===== config.mk =====
export PLATFORM = asap7
export DESIGN_NAME = serdes_lb_trafgen
export DESIGN_NICKNAME = d
export VERILOG_FILES = /design/src/rtl/serdes_lb_pkg.sv /design/src/rtl/serdes_lb_patgen.sv /design/src/rtl/serdes_lb_trafgen.sv
export SDC_FILE = /design/constraint.sdc
export NUM_CORES = 1
export LEC_CHECK = 0
export ABC_AREA = 1
export BUFFER_PORTS_ARGS = -buffer_cell BUFx3_ASAP7_75t_R
export CORE_MARGIN = 1
export CORE_UTILIZATION = 45
export CORNER = BC
export CTS_CLUSTER_SIZE = 8
export DETAILED_ROUTE_END_ITERATION = 16
export MAX_ROUTING_LAYER = M5
export PLACE_DENSITY = 0.65
export SYNTH_ARGS = -nofsm -noshare
export SYNTH_HDL_FRONTEND = slang
export SYNTH_HIERARCHICAL = 1
export SYNTH_MINIMUM_KEEP_SIZE = 0
export SYNTH_SLANG_ARGS = --single-unit

===== constraint.sdc =====
# times in ps, capacitances in fF
create_clock -name ref_clk -period 753 [get_ports ref_clk]
set_input_delay 37.65 -clock ref_clk [delete_from_list [all_inputs] [get_ports ref_clk]]
set_output_delay 37.65 -clock ref_clk [all_outputs]
set_load 0.5 [all_outputs]

===== src/rtl/serdes_lb_pkg.sv =====
// serdes_lb_pkg
// Shared constants and helpers for the SERDES loopback traffic generator/checker.
//   K28_5      : comma character (sent with K=1 in byte 0 of each frame's first word)
//   D10_2      : idle/filler data character
//   PRBS7_SEED : LFSR value loaded at every comma
//   lb_state_e : checker lock FSM states
//   prbs7_step : one step of the x^7+x^6+1 LFSR; the new LSB is the generated bit
package serdes_lb_pkg;

  localparam logic [7:0] K28_5      = 8'hBC;
  localparam logic [7:0] D10_2      = 8'h4A;
  localparam logic [6:0] PRBS7_SEED = 7'h7F;

  typedef enum logic [1:0] {
    ST_SEARCH = 2'd0,
    ST_SYNC   = 2'd1,
    ST_LOCKED = 2'd2
  } lb_state_e;

  function automatic logic [6:0] prbs7_step(input logic [6:0] s);
    return {s[5:0], s[6] ^ s[5]};
  endfunction

endpackage


===== src/rtl/serdes_lb_patgen.sv =====
// serdes_lb_patgen
// Frame/pattern generator. Produces one registered word per cycle:
// a comma word at frame index 0, then COMMA_PERIOD-1 data words
// (byte counter or PRBS-7). Used both as TX source and as RX expected model.
// Ports:
//   i_clk, i_rstn : clock, synchronous active-low reset
//   i_en          : generate traffic; when low an idle word is sent and the index returns to 0
//   i_restart     : force the next word to be a comma (frame restart)
//   i_inj         : request a single-bit error in the next data word (pending until used)
//   o_data        : generated word, byte 0 in bits [7:0]
//   o_charisk     : per-byte K flags
module serdes_lb_patgen #(
  parameter int BYTES        = 8,
  parameter int COMMA_PERIOD = 16,
  parameter int PATTERN      = 0
) (
  input  logic               i_clk,
  input  logic               i_rstn,
  input  logic               i_en,
  input  logic               i_restart,
  input  logic               i_inj,
  output logic [8*BYTES-1:0] o_data,
  output logic [BYTES-1:0]   o_charisk
);
  import serdes_lb_pkg::*;

  localparam int W     = 8 * BYTES;
  localparam int IDX_W = $clog2(COMMA_PERIOD);

  logic [IDX_W-1:0] r_idx;
  logic [7:0]       r_seq;
  logic [6:0]       r_lfsr;
  logic             r_injPend;

  logic [W-1:0]     w_word;
  logic [BYTES-1:0] w_k;
  logic [IDX_W-1:0] w_nextIdx;
  logic [7:0]       w_nextSeq;
  logic [6:0]       w_nextLfsr;
  logic [6:0]       w_s;
  logic             w_active;
  logic             w_comma;
  logic             w_injNow;
  logic             w_injUsed;

  // Word for the current frame index; a restart behaves exactly like index 0.
  always_comb begin
    w_active   = i_en | i_restart;
    w_comma    = i_restart | (r_idx == '0);
    w_injNow   = r_injPend | i_inj;
    w_injUsed  = 1'b0;
    w_word     = {BYTES{D10_2}};
    w_k        = '0;
    w_nextIdx  = '0;
    w_nextSeq  = r_seq;
    w_nextLfsr = r_lfsr;
    w_s        = r_lfsr;
    if (w_active && w_comma) begin
      w_word[7:0] = K28_5;
      w_k[0]      = 1'b1;
      w_nextIdx   = IDX_W'(1);
      w_nextSeq   = '0;
      w_nextLfsr  = PRBS7_SEED;
    end else if (w_active) begin
      if (PATTERN == 0) begin
        for (int k = 0; k < BYTES; k++) begin
          w_word[8*k +: 8] = r_seq + 8'(k);
        end
        w_nextSeq = r_seq + 8'(BYTES);
      end else begin
        // Bit 0 of the word is the first bit out of the LFSR.
        for (int b = 0; b < W; b++) begin
          w_s       = prbs7_step(w_s);
          w_word[b] = w_s[0];
        end
        w_nextLfsr = w_s;
      end
      if (w_injNow) begin
        w_word[0] = ~w_word[0];
        w_injUsed = 1'b1;
      end
      w_nextIdx = (r_idx == IDX_W'(COMMA_PERIOD - 1)) ? '0 : r_idx + IDX_W'(1);
    end
  end

  // Registered output and frame state; injection requests collapse until a data word takes them.
  always_ff @(posedge i_clk) begin
    if (!i_rstn) begin
      r_idx     <= '0;
      r_seq     <= '0;
      r_lfsr    <= PRBS7_SEED;
      r_injPend <= 1'b0;
      o_data    <= '0;
      o_charisk <= '0;
    end else begin
      r_idx     <= w_nextIdx;
      r_seq     <= w_nextSeq;
      r_lfsr    <= w_nextLfsr;
      r_injPend <= w_injNow & ~w_injUsed;
      o_data    <= w_word;
      o_charisk <= w_k;
    end
  end

endmodule


===== src/rtl/serdes_lb_trafgen.sv =====
// serdes_lb_trafgen
// Loopback traffic generator and checker for the SERDES link test.
// TX: periodic K28.5 comma word followed by counter or PRBS-7 data words.
// RX: byte-lane realignment on the comma, compare against a local model,
// lock FSM (SEARCH/SYNC/LOCKED), saturating error and wrapping word counters.
// Optional feature macro: SERDES_LB_ERR_INJECT_EN adds inj_err_i.
// Ports:
//   ref_clk, rstn_i        : clock, synchronous active-low reset
//   en_i                   : enable traffic generation
//   cnt_clr_i              : clear error/word counters (wins over increment)
//   inj_err_i              : (macro only) flip bit 0 of the next TX data word
//   tx_data_o/tx_charisk_o : registered TX word and K flags
//   rx_data_i/rx_charisk_i/rx_notintable_i : returned RX word, K flags, code violations
//   locked_o, comma_pos_o  : lock status, lane in which the comma was found
//   err_o, err_cnt_o, word_cnt_o : error pulse, saturating error count, checked-word count
module serdes_lb_trafgen #(
  parameter int BYTES        = 8,
  parameter int COMMA_PERIOD = 16,
  parameter int PATTERN      = 0,
  parameter int LOCK_CNT     = 4,
  parameter int LOSS_CNT     = 4,
  parameter int ERR_CNT_W    = 32
) (
  input  logic                 ref_clk,
  input  logic                 rstn_i,
  input  logic                 en_i,
  input  logic                 cnt_clr_i,
`ifdef SERDES_LB_ERR_INJECT_EN
  input  logic                 inj_err_i,
`endif
  output logic [8*BYTES-1:0]   tx_data_o,
  output logic [BYTES-1:0]     tx_charisk_o,
  input  logic [8*BYTES-1:0]   rx_data_i,
  input  logic [BYTES-1:0]     rx_charisk_i,
  input  logic [BYTES-1:0]     rx_notintable_i,
  output logic                 locked_o,
  output logic [2:0]           comma_pos_o,
  output logic                 err_o,
  output logic [ERR_CNT_W-1:0] err_cnt_o,
  output logic [31:0]          word_cnt_o
);
  import serdes_lb_pkg::*;

  localparam int W      = 8 * BYTES;
  localparam int FW_W   = $clog2(COMMA_PERIOD);
  localparam int LOCK_W = $clog2(LOCK_CNT + 1);
  localparam int LOSS_W = $clog2(LOSS_CNT + 1);

  lb_state_e         r_state;
  lb_state_e         w_nextState;
  logic [W-1:0]      r_prevData;
  logic [BYTES-1:0]  r_prevK;
  logic [BYTES-1:0]  r_prevNit;
  logic [2:0]        r_pos;
  logic              r_err;
  logic [ERR_CNT_W-1:0] r_errCnt;
  logic [31:0]       r_wordCnt;
  logic [FW_W-1:0]   r_frameWords;
  logic [LOCK_W-1:0] r_frames;
  logic [LOSS_W-1:0] r_loss;

  logic [2*W-1:0]     w_catData;
  logic [2*BYTES-1:0] w_catK;
  logic [2*BYTES-1:0] w_catNit;
  logic [W-1:0]       w_alData;
  logic [BYTES-1:0]   w_alK;
  logic [BYTES-1:0]   w_alNit;
  logic [W-1:0]       w_expData;
  logic [BYTES-1:0]   w_expK;
  logic               w_inj;
  logic               w_hit;
  logic [2:0]         w_hitLane;
  logic               w_mismatch;
  logic               w_restart;
  logic               w_frameEnd;
  logic               w_lockedErr;

`ifdef SERDES_LB_ERR_INJECT_EN
  assign w_inj = inj_err_i;
`else
  assign w_inj = 1'b0;
`endif

  serdes_lb_patgen #(.BYTES(BYTES), .COMMA_PERIOD(COMMA_PERIOD), .PATTERN(PATTERN)) u_txGen (
    .i_clk     (ref_clk),
    .i_rstn    (rstn_i),
    .i_en      (en_i),
    .i_restart (1'b0),
    .i_inj     (w_inj),
    .o_data    (tx_data_o),
    .o_charisk (tx_charisk_o)
  );

  // Expected-pattern model: restarted on the comma, then advances once per compared word.
  serdes_lb_patgen #(.BYTES(BYTES), .COMMA_PERIOD(COMMA_PERIOD), .PATTERN(PATTERN)) u_rxModel (
    .i_clk     (ref_clk),
    .i_rstn    (rstn_i),
    .i_en      (r_state != ST_SEARCH),
    .i_restart (w_restart),
    .i_inj     (1'b0),
    .o_data    (w_expData),
    .o_charisk (w_expK)
  );

  // The comma lane found in word N puts the aligned word across words N and N+1,
  // so the aligned word is taken from {current, previous}.
  always_comb begin
    w_catData  = {rx_data_i, r_prevData};
    w_catK     = {rx_charisk_i, r_prevK};
    w_catNit   = {rx_notintable_i, r_prevNit};
    w_alData   = w_catData[{r_pos, 3'b000} +: W];
    w_alK      = w_catK[r_pos +: BYTES];
    w_alNit    = w_catNit[r_pos +: BYTES];
    w_mismatch = (w_alData != w_expData) || (w_alK != w_expK) || (w_alNit != '0);
    w_frameEnd = (r_frameWords == FW_W'(COMMA_PERIOD - 1));
    w_lockedErr = (r_state == ST_LOCKED) && w_mismatch;
  end

  // Comma search on the raw word; iterating downward leaves the lowest matching lane.
  always_comb begin
    w_hit     = 1'b0;
    w_hitLane = '0;
    for (int j = BYTES - 1; j >= 0; j--) begin
      if (rx_charisk_i[j] && (rx_data_i[8*j +: 8] == K28_5)) begin
        w_hit     = 1'b1;
        w_hitLane = 3'(j);
      end
    end
  end

  always_ff @(posedge ref_clk) begin
    if (!rstn_i) r_state <= ST_SEARCH;
    else         r_state <= w_nextState;
  end

  // Lock FSM next-state logic.
  always_comb begin
    w_nextState = r_state;
    w_restart   = 1'b0;
    unique case (r_state)
      ST_SEARCH: begin
        if (w_hit) begin
          w_nextState = ST_SYNC;
          w_restart   = 1'b1;
        end
      end
      ST_SYNC: begin
        if (w_mismatch)
          w_nextState = ST_SEARCH;
        else if (w_frameEnd && (r_frames == LOCK_W'(LOCK_CNT - 1)))
          w_nextState = ST_LOCKED;
      end
      ST_LOCKED: begin
        if (w_mismatch && (r_loss == LOSS_W'(LOSS_CNT - 1)))
          w_nextState = ST_SEARCH;
      end
      default: w_nextState = ST_SEARCH;
    endcase
  end

  // RX history, frame/loss run counters and the user-visible counters.
  always_ff @(posedge ref_clk) begin
    if (!rstn_i) begin
      r_prevData   <= '0;
      r_prevK      <= '0;
      r_prevNit    <= '0;
      r_pos        <= '0;
      r_err        <= 1'b0;
      r_errCnt     <= '0;
      r_wordCnt    <= '0;
      r_frameWords <= '0;
      r_frames     <= '0;
      r_loss       <= '0;
    end else begin
      r_prevData <= rx_data_i;
      r_prevK    <= rx_charisk_i;
      r_prevNit  <= rx_notintable_i;
      if (w_restart) r_pos <= w_hitLane;
      if ((r_state == ST_SYNC) && !w_mismatch) begin
        if (w_frameEnd) begin
          r_frameWords <= '0;
          r_frames     <= r_frames + LOCK_W'(1);
        end else begin
          r_frameWords <= r_frameWords + FW_W'(1);
        end
      end else begin
        r_frameWords <= '0;
        r_frames     <= '0;
      end
      r_loss <= w_lockedErr ? r_loss + LOSS_W'(1) : '0;
      r_err  <= w_lockedErr;
      if (cnt_clr_i)
        r_errCnt <= '0;
      else if (w_lockedErr && (r_errCnt != '1))
        r_errCnt <= r_errCnt + ERR_CNT_W'(1);
      if (cnt_clr_i)
        r_wordCnt <= '0;
      else if (r_state == ST_LOCKED)
        r_wordCnt <= r_wordCnt + 32'd1;
    end
  end

  assign locked_o    = (r_state == ST_LOCKED);
  assign comma_pos_o = r_pos;
  assign err_o       = r_err;
  assign err_cnt_o   = r_errCnt;
  assign word_cnt_o  = r_wordCnt;

endmodule


After elaboration in Yosys (flattened, before gate mapping). Cells that the tools add are included.

Register bits after elaboration: 330. Input port bits: 84. Logic and storage cells: 167.

Add/sub/neg operators: 23. Eq/ne operators: 21. Shift operators: 3. Mux-type cells: 45. Bitwise logic cells: 12. Reductions and logical operators: 34.

Operators with widths (number): 128-bit by 7-bit indexed part select with 64-bit output (1); 63-bit two-way mux (2); 55-bit two-way mux (2); 32-bit by 1-bit adder with 32-bit output, second input constant (2); 8-bit by 3-bit adder with 8-bit output, second input constant (8); 8-bit equality test, second input constant (8); 64-bit != test (1); 8-bit by 2-bit adder with 8-bit output, second input constant (4); 32-bit != test, second input constant (1); 16-bit by 4-bit indexed part select with 8-bit output (2); 1-bit two-way mux (26); 3-bit two-way mux (8); 8-bit by 1-bit adder with 8-bit output, second input constant (2); 8-bit by 4-bit adder with 8-bit output, second input constant (2); 8-bit two-way mux (2); 1-bit logical AND (15); 4-bit by 1-bit adder with 4-bit output, second input constant (3); 4-bit equality test, second input constant (3); 3-bit OR reduction (3); 4-bit logical NOT (2); 2-bit two-way mux (4); 8-bit != test (1); 1-bit inverter (8); 8-bit nonzero test (1); 18 further kinds (27).

Longest topological paths before layout. Gate-level depths: netlist of run 1.

Depth in word-level cells: 17. Gate-level depth with buffers: 21. Mapped depth without buffers: 18.

By module. The synthesis of run 1 kept the hierarchy.

By module, submodules not included: serdes_lb_trafgen (instances 1, cells each 2346, area each 251.592 µm², seq. area each 46.656 µm²); serdes_lb_patgen (instances 2, cells each 165, area each 18.575 µm², seq. area each 7.290 µm²).

Worst setup path before layout of run 1. OpenSTA, ideal clock, no wires.

Kind: register to register. Start point: register r_pos[0] (netlist: comma_pos_o[0]). End point: register r_errCnt[10] (netlist: err_cnt_o[10]). Library setup time: 12.2 ps. Data arrival time: 325.7 ps. Data required time: 740.8 ps. Slack: 415.1 ps. Stages on the path, launching flop included: 22. Path through: DFFHQNx1 BUFx6f INVx2 BUFx6f BUFx3 NOR2x1 OAI21x1 AO21x1 NAND2x1 NOR2x1 NOR2x1 NAND2x1 NOR2x1 NAND2x1 NOR2x1 NAND2x1 NOR2x2 NOR2x2 NAND2x2 BUFx3 NAND2x1 AOI21x1.

Cells in the longest elaborated chain, start to end: 6.

Ends and longest elaborated chain: start: declaration (line serdes_lb_trafgen.sv:54) `logic [2:0] r_pos;`; start signal: assignment (line serdes_lb_trafgen.sv:178) `if (w_restart) r_pos <= w_hitLane;`; 128-bit by 7-bit indexed part select with 64-bit output or 16-bit by 4-bit indexed part select with 8-bit output (tied branches) (line serdes_lb_trafgen.sv:111, serdes_lb_trafgen.sv:112); 64-bit != test or 8-bit != test (tied branches) (line serdes_lb_trafgen.sv:114) `w_mismatch = (w_alData != w_expData) || (w_alK != w_expK) || (w_alNit != '0);`; 1-bit logical OR (line serdes_lb_trafgen.sv:114); 1-bit logical OR (*) (line serdes_lb_trafgen.sv:114); 1-bit logical AND (*) (line serdes_lb_trafgen.sv:116) `w_lockedErr = (r_state == ST_LOCKED) && w_mismatch;`; 1-bit logical AND (*) (line serdes_lb_trafgen.sv:194) `else if (w_lockedErr && (r_errCnt != '1))`; end signal: assignment (line serdes_lb_trafgen.sv:195) `r_errCnt <= r_errCnt + ERR_CNT_W'(1);`; end: declaration (line serdes_lb_trafgen.sv:56) `logic [ERR_CNT_W-1:0] r_errCnt;`.

Mark *: on every way between the ends. The rest lies on a longest branch, timed or not. A chain may end at the register's enable or synchronous reset.

Worst setup path in the final report of run 1.
Start point: register r_pos[1] (netlist: comma_pos_o[1]). End point: register r_loss[2].

Cells in the longest elaborated chain, start to end: 6.

Ends and longest elaborated chain: 128-bit by 7-bit indexed part select with 64-bit output or 16-bit by 4-bit indexed part select with 8-bit output (tied branches) (line serdes_lb_trafgen.sv:111, serdes_lb_trafgen.sv:112); 64-bit != test or 8-bit != test (tied branches) (line serdes_lb_trafgen.sv:114); 1-bit logical OR (line serdes_lb_trafgen.sv:114); 1-bit logical OR (*) (line serdes_lb_trafgen.sv:114); 1-bit logical AND (*) (line serdes_lb_trafgen.sv:116); 2-bit AND reduction (no line) (*); end signal: assignment (line serdes_lb_trafgen.sv:190) `r_loss <= w_lockedErr ? r_loss + LOSS_W'(1) : '0;`; end: declaration (line serdes_lb_trafgen.sv:60) `logic [LOSS_W-1:0] r_loss;`.

Marked as above.

==> run_results.csv, run 1 <==
group,metric,value,unit
sta,clock.fmax,1760,MHz
sta,finalSetupViolCount,0,
layout,fin_nets,3020,
critical_path,r2r_setup_slack,184,ps
critical_path,critPathArrivalTime,631,ps
critical_path,end_kind,"flip-flop",
pwr,internal_power,1.01,mW
worst_hold_path,hp-start,"rx_data_i[57]",
layout,syn_to_final_growth,12.5,%
layout,layout_common_cells,"440 x NAND2x1, 401 x INVx1, 347 x NOR2x1",
detailed_routing,wl,7400,um
sta,tightest_slew,246,ps
global_routing,grt_max_degree,98,
place,hpwl,5700,um
global_routing,grt_pass1_vias,20500,
critical_path,r2r_end,"r_loss[2]",
status,status,"finished, final reports clean",
pwr,p_seq_share,31.9,%
detailed_routing,drt-pass1-iter-count,5,
cts,cts.reportedPaths.clkPinSlew,9,ps
sta,period_share,75.6,%
sta,setup_tns,0,ps
logic_synthesis,ys_seq_elements,210,
detailed_routing,wl_m4,715,um
logic_synthesis,ys_types,38,
flow_run,cap_violations,0,
pwr,switching_share,31.5,%
critical_path,required,815,ps
place,placed_area,299,um^2
pwr,p_sw,462,uW
sta,skew,9.76,ps
sta,min_period,569,ps
sta,relSlewSlack,23.0,%
pwr,p_clk_share,41.2,%
pwr,power_leakage,213,nW
detailed_routing,drcViolationCount,0,
pwr,power_frac_comb,27.0,%
layout,finish.instance_area,325,um^2
critical_path,worst-setup-path-type,"flip-flop to flip-flop",
pwr,ir_worst_vdd,2.31,mV
global_routing,track_usage,15.4,%
logic_synthesis,synth_warnings,34,
logic_synthesis,avgSynthCellArea,0.108,um^2
layout,final_common_cell,"NAND2x1",
logic_synthesis,syn-cell-area,289,um^2
place,port_buffers,211,
critical_path,cp_max_fo,55,
floorplanning,initial_core_util,45.5,%
detailed_routing,wl_m3,3740,um
worst_hold_path,worstHoldEndpoint,"r_prevData[57]",
cts,numClockSinks,210,
floorplanning,num_rows,93,
detailed_routing,m2Wirelength,2750,um
critical_path,r2r_start,"comma_pos_o[1]",
floorplanning,dieWidth,27.3,um
cts,clk_latency,79,ps
cts,clk_path_buf_depth,3,
sta,rsz0062_at_grt,"no",
detailed_routing,wire_per_inst,2.32,um
logic_synthesis,yosysSeqAreaShare,21.2,%
detailed_routing,route.vias.total,22200,
detailed_routing,dr.max_layer_used,"M5",
pwr,powerDensity,4520,nW/um^2
cts,numCtsBuffers,30,
floorplanning,dieArea,747,um^2
global_routing,grt_overflow,0,
layout,drive_above_1_share,25.7,%
cts,h-tree-depth,1,
global_routing,grt_pass1_wl,11100,um
detailed_routing,via_per_inst,6.97,
critical_path,start_kind,"flip-flop",
cts,clockRootBuffer,"BUFx8",
worst_hold_path,min_delay_path_depth,4,
layout,diodes,0,
logic_synthesis,synthCells,2676,
floorplanning,boundaryPins,225,
detailed_routing,antenna_left,0,
floorplanning,core,635,um^2
floorplanning,die-height,27.3,um
sta,hold_violations,0,
critical_path,rr_worst_depth,17,
worst_hold_path,holdCritPathClass,"primary input to flip-flop",
detailed_routing,drt-initial-drc-count,404,
place,gp_congestion,0.721,
cts,cts_tree,"built",
sta,report.final.slew_viol_count,0,
[synthesized netlist by cell type]
library cell	number	area (um^2)
NAND2x1	440	38.5
INVx1	401	17.5
NOR2x1	347	30.4
AOI21x1	281	32.8
DFFHQNx1	210	61.2
OAI21x1	204	23.8
BUFx2	160	11.7
AND2x2	130	11.4
NAND3x1	98	15.7
AND3x1	60	5.25
XOR2x2	58	9.30
AO21x1	55	4.81
OA21x2	49	5.00
BUFx3	48	4.20
NOR3x1	24	3.85
AND4x1	20	2.04
AND5x1	10	1.17
NOR2x2	9	1.31
XNOR2x2	9	1.44
AOI22x1	7	1.02
OR2x2	6	0.525
BUFx4f	5	0.583
NAND2x2	5	0.729
BUFx5	4	0.467
BUFx6f	4	0.583
OR5x1	4	0.467
BUFx4	3	0.306
INVx2	3	0.175
OA211x2	3	0.350
OR4x1	3	0.306
TIELOx1	3	0.131
AND2x6	2	0.350
AOI211x1	2	0.350
INVx4	2	0.175
OAI22x1	2	0.292
OR3x1	2	0.175
OR4x2	2	0.233
AOI221x1	1	0.204
[kinds of logic after synthesis]
group / Yosys count / synth area share (%)
other: 3 / 0.0454
AND/OR/NAND/NOR: 1162 / 38.9
buffers and inverters: 630 / 12.4
flip-flops: 210 / 21.2
AO/OA/AOI/OAI: 604 / 23.8
XOR/XNOR: 67 / 3.72
[critical path, cell delays in order, from the launching register on]
cell and delay [ps]:
DFFHQNx3 82, INVx4 44, BUFx6f 40, AOI21x1 39, OA21x2 28, NOR2x1 10, NOR2x1 17, NOR2x1 14
NAND2x1 15, NOR2x1 11, NAND2x1 10, NOR2x1 9, NAND2x1 16, NOR2x2 20, NOR2x2 14, BUFx3 49
AND2x2 26, OA21x2 16
[layer usage]
metal / vias up / global-route usage (%)
M1: 8802 / -
M2: 12000 / 27.3
M3: 1229 / 25.4
M4: 200 / 2.63
M5: 0 / 1.88
M6: 0 / -
M7: - / -
[final cells by class]
type                       instances  area (um^2)
fill                            3459          310
multi-input combinational       1833          192
sequential                       210         61.3
timing repair buffer             424         34.5
inverter                         406         17.9
clock buffer                      55         11.3
tap                              233         6.79
tie                               31         1.36
clock inverter                     1        0.102
[power by group through the flow]
stage | Combinational, mW | Sequential, mW | Clock (mW)
2_1_floorplan | 0.316 | 0.474 | 0
3_3_place_gp | 0.368 | 0.478 | 0
3_5_place_dp | 0.370 | 0.478 | 0
4_1_cts | 0.394 | 0.468 | 0.612
5_1_grt | 0.412 | 0.469 | 0.628
6_report | 0.397 | 0.468 | 0.605
[worst max-delay path by stage]
| stage | cells after the start | end | start |
|---|---|---|---|
| 5_1_grt | 17 | r_loss[2] | comma_pos_o[1] |
| 3_5_place_dp | 17 | r_loss[2] | comma_pos_o[1] |
| 4_1_cts | 17 | r_loss[2] | comma_pos_o[1] |
| 6_report | 17 | r_loss[2] | comma_pos_o[1] |
| 3_3_place_gp | 17 | r_loss[2] | comma_pos_o[1] |
| 2_1_floorplan | 21 | err_cnt_o[10] | comma_pos_o[0] |
[repair_timing]
| item | CTS | global route |
|---|---|---|
| hold endpoints to repair | 94 | 0 |
| hold buffers | 193 | 0 |
| setup buffers | 0 | 0 |
| gates resized for setup | 0 | 0 |
[flip-flops by register name, indices dropped and copies added, names as in the netlist]
register	count
r_prevData	64
err_cnt_o	32
word_cnt_o	32
u_rxModel/o_data	15
u_txGen/o_data	15
r_prevK	8
r_prevNit	8
u_rxModel/r_seq	5
u_txGen/r_seq	5
r_frameWords	4
u_rxModel/r_idx	4
u_txGen/r_idx	4
comma_pos_o	3
r_frames	3
r_loss	3
r_state	2
err_o	1
u_rxModel/r_injPend	1
u_txGen/r_injPend	1
[per-stage QoR]
| step | hold slack [ps] | cells | setup slack (ps) | power, mW | util (%) |
|---|---|---|---|---|---|
| global placement | 39.6 | 2944 | 206 | 0.847 | 47.2 |
| global route | 0.487 | 3193 | 173 | 1.51 | 51.2 |
| finish | 3.00 | 3193 | 184 | 1.47 | 51.2 |
| floorplan | 28.5 | 2704 | 415 | 0.790 | - |
| detailed placement | 39.7 | 2944 | 203 | 0.849 | 47.2 |
| CTS | 0.194 | 3193 | 206 | 1.47 | 51.2 |
(Power assumes the default switching activity.)
==> inputs of run 2 (changes only) <==
- clock period: 753 -> 550 ps (I/O delays scaled with it)
==> run_results.csv, run 2 (same netlist as run 1, synthesis figures left out) <==
group,metric,value,unit
global_routing,grt_overflow,0,
layout,drive_above_1_share,28.2,%
sta,hold_violations,0,
critical_path,cp_max_fo,66,
layout,finish.instance_area,333,um^2
cts,cts_tree,"built",
cts,cts.reportedPaths.clkPinSlew,9,ps
floorplanning,num_rows,93,
critical_path,cp_slowest_stage_delay,77,ps
layout,layout_common_cells,"440 x NAND2x1, 401 x INVx1, 347 x NOR2x1",
critical_path,worst-setup-path-type,"flip-flop to flip-flop",
cts,h-tree-depth,1,
critical_path,end_kind,"flip-flop",
sta,whs,2.86,ps
floorplanning,dieWidth,27.3,um
sta,setup_ws,3.97,ps
critical_path,crit_top_cell,"NAND2x1",
critical_path,critPathSlowestCell,"DFFHQNx3",
sta,setup_tns,0,ps
floorplanning,die-height,27.3,um
layout,largest-register,"r_prevData",
layout,syn_to_final_growth,15.3,%
detailed_routing,drt-initial-drc-count,359,
detailed_routing,antenna_left,0,
detailed_routing,via_per_inst,7.02,
layout,diodes,0,
sta,relSlewSlack,22.0,%
global_routing,grt_pass1_vias,22000,
floorplanning,boundaryPins,225,
detailed_routing,route.vias.total,23100,
worst_hold_path,holdCritPathClass,"primary input to flip-flop",
detailed_routing,wire_per_inst,2.35,um
global_routing,track_usage,16.3,%
detailed_routing,drt-pass1-iter-count,4,
place,hpwl,5860,um
layout,fin_nets,3122,
pwr,power,2.03,mW
place,gp_congestion,0.742,
sta,skew,10.9,ps
status,status,"finished, final reports clean",
cts,clockRootBuffer,"BUFx8",
layout,final_common_cell,"NAND2x1",
place,port_buffers,211,
detailed_routing,drcViolationCount,0,
pwr,powerDensity,6090,nW/um^2
sta,period_share,99.3,%
layout,largest_reg_flops,64,
place,placed_area,301,um^2
pwr,ir_worst_vdd,3.15,mV
sta,clock.fmax,1830,MHz
detailed_routing,wl,7760,um
cts,numClockSinks,210,
sta,report.final.slew_viol_count,0,
floorplanning,initial_core_util,45.5,%
global_routing,grt_pass1_wl,11800,um
floorplanning,core,635,um^2
detailed_routing,m2Wirelength,2750,um
critical_path,start_kind,"flip-flop",
sta,tightest_slew,250,ps
cts,post-cts-setup-buffers,0,
place,dpl_worst_slack,63.0,ps
sta,min_period,546,ps
detailed_routing,wl_m4,799,um
critical_path,critPathArrivalTime,611,ps
detailed_routing,wl_m3,3950,um
sta,finalSetupViolCount,0,
critical_path,required,615,ps
critical_path,crit_chain,"BUFx6f > NAND2x1 > INVx1 > OAI21x1 > AOI21x1 > NOR2x1 > AOI22x1 > NAND2x1 > NOR2x1 > NAND2x1 > NOR2x1 > NAND2x1 > NOR2x2 > NOR2x2 > BUFx3 > AND2x2 > OA21x2",
pwr,power_leakage,219,nW
cts,clk_path_buf_depth,3,
sta,rsz0062_at_grt,"no",
cts,clk_latency,82,ps
global_routing,grt_max_degree,67,
cts,numCtsBuffers,30,
flow_run,cap_violations,0,
floorplanning,dieArea,747,um^2
==> run 2: changes by cell type in the layout (fill, tap and decap cells not counted) <==
cell / change
CKINVDCx12: +1
BUFx3: +1
BUFx2: +93
BUFx16f: -1
BUFx6f: +8
==> run 2: what timing repair did <==
item,in CTS,in global routing
gates resized for setup,0,0
endpoints found under the hold margin,123,1
hold buffers,285,1
==> run 2: report_power, final <==
group,leakage [nW],switching [mW],total (mW),internal [mW]
logic,174,0.338,0.560,0.222
clock network,10.6,0.286,0.827,0.541
registers,34.2,0.0247,0.641,0.616
total,219,0.649,2.03,1.38
==> run 2: worst paths after layout <==
| check | from | to | slack [ps] | depth (start not counted) |
|---|---|---|---|---|
| hold / removal | rx_data_i[28] | r_prevData[28] | 3 | 5 |
| setup / recovery | comma_pos_o[0] | r_loss[2] | 4 | 17 |
| setup reg to reg | comma_pos_o[0] | r_loss[2] | 4 | 17 |
| hold reg to reg | u_rxModel/r_seq[4] | u_rxModel/o_data[60] | 39 | 1 |
==> run 2: layout make-up <==
| cell class | count | area (um^2) |
|---|---|---|
| clock buffers | 54 | 10.9 |
| clock inverters | 2 | 0.481 |
| fillers | 3418 | 302 |
| inverters | 406 | 17.9 |
| multi-input cells | 1833 | 192 |
| flip-flops and latches | 210 | 61.3 |
| well taps | 233 | 6.79 |
| tie cells | 31 | 1.36 |
| repair buffers | 526 | 42.5 |
==> run 2: routing by layer <==
| layer | up-vias | part of all wire, % | track usage (%) |
|---|---|---|---|
| M2 | 12500 | 35 | 27.5 |
| M4 | 264 | 10 | 3.17 |
| M3 | 1381 | 51 | 27.2 |
| M5 | 0 | 3.4 | 2.47 |
| M6 | 0 | 0 | - |
| M7 | - | 0 | - |
| M1 | 9006 | - | - |
==> run 2: worst max-delay path, delay by kind of cell, from the launching register on <==
kind | cells | cell delay [ps]
and+or+nand+nor | 10 | 214
buffers and inverters | 3 | 97
DFF | 1 | 77
AOI/OAI and AO/OA | 4 | 52
==> run 2: stage by stage <==
stage	instances	utilization (%)
2_1_floorplan	2704	-
3_3_place_gp	2953	47.4
3_5_place_dp	2953	47.4
4_1_cts	3294	52.5
5_1_grt	3295	52.5
6_report	3295	52.5
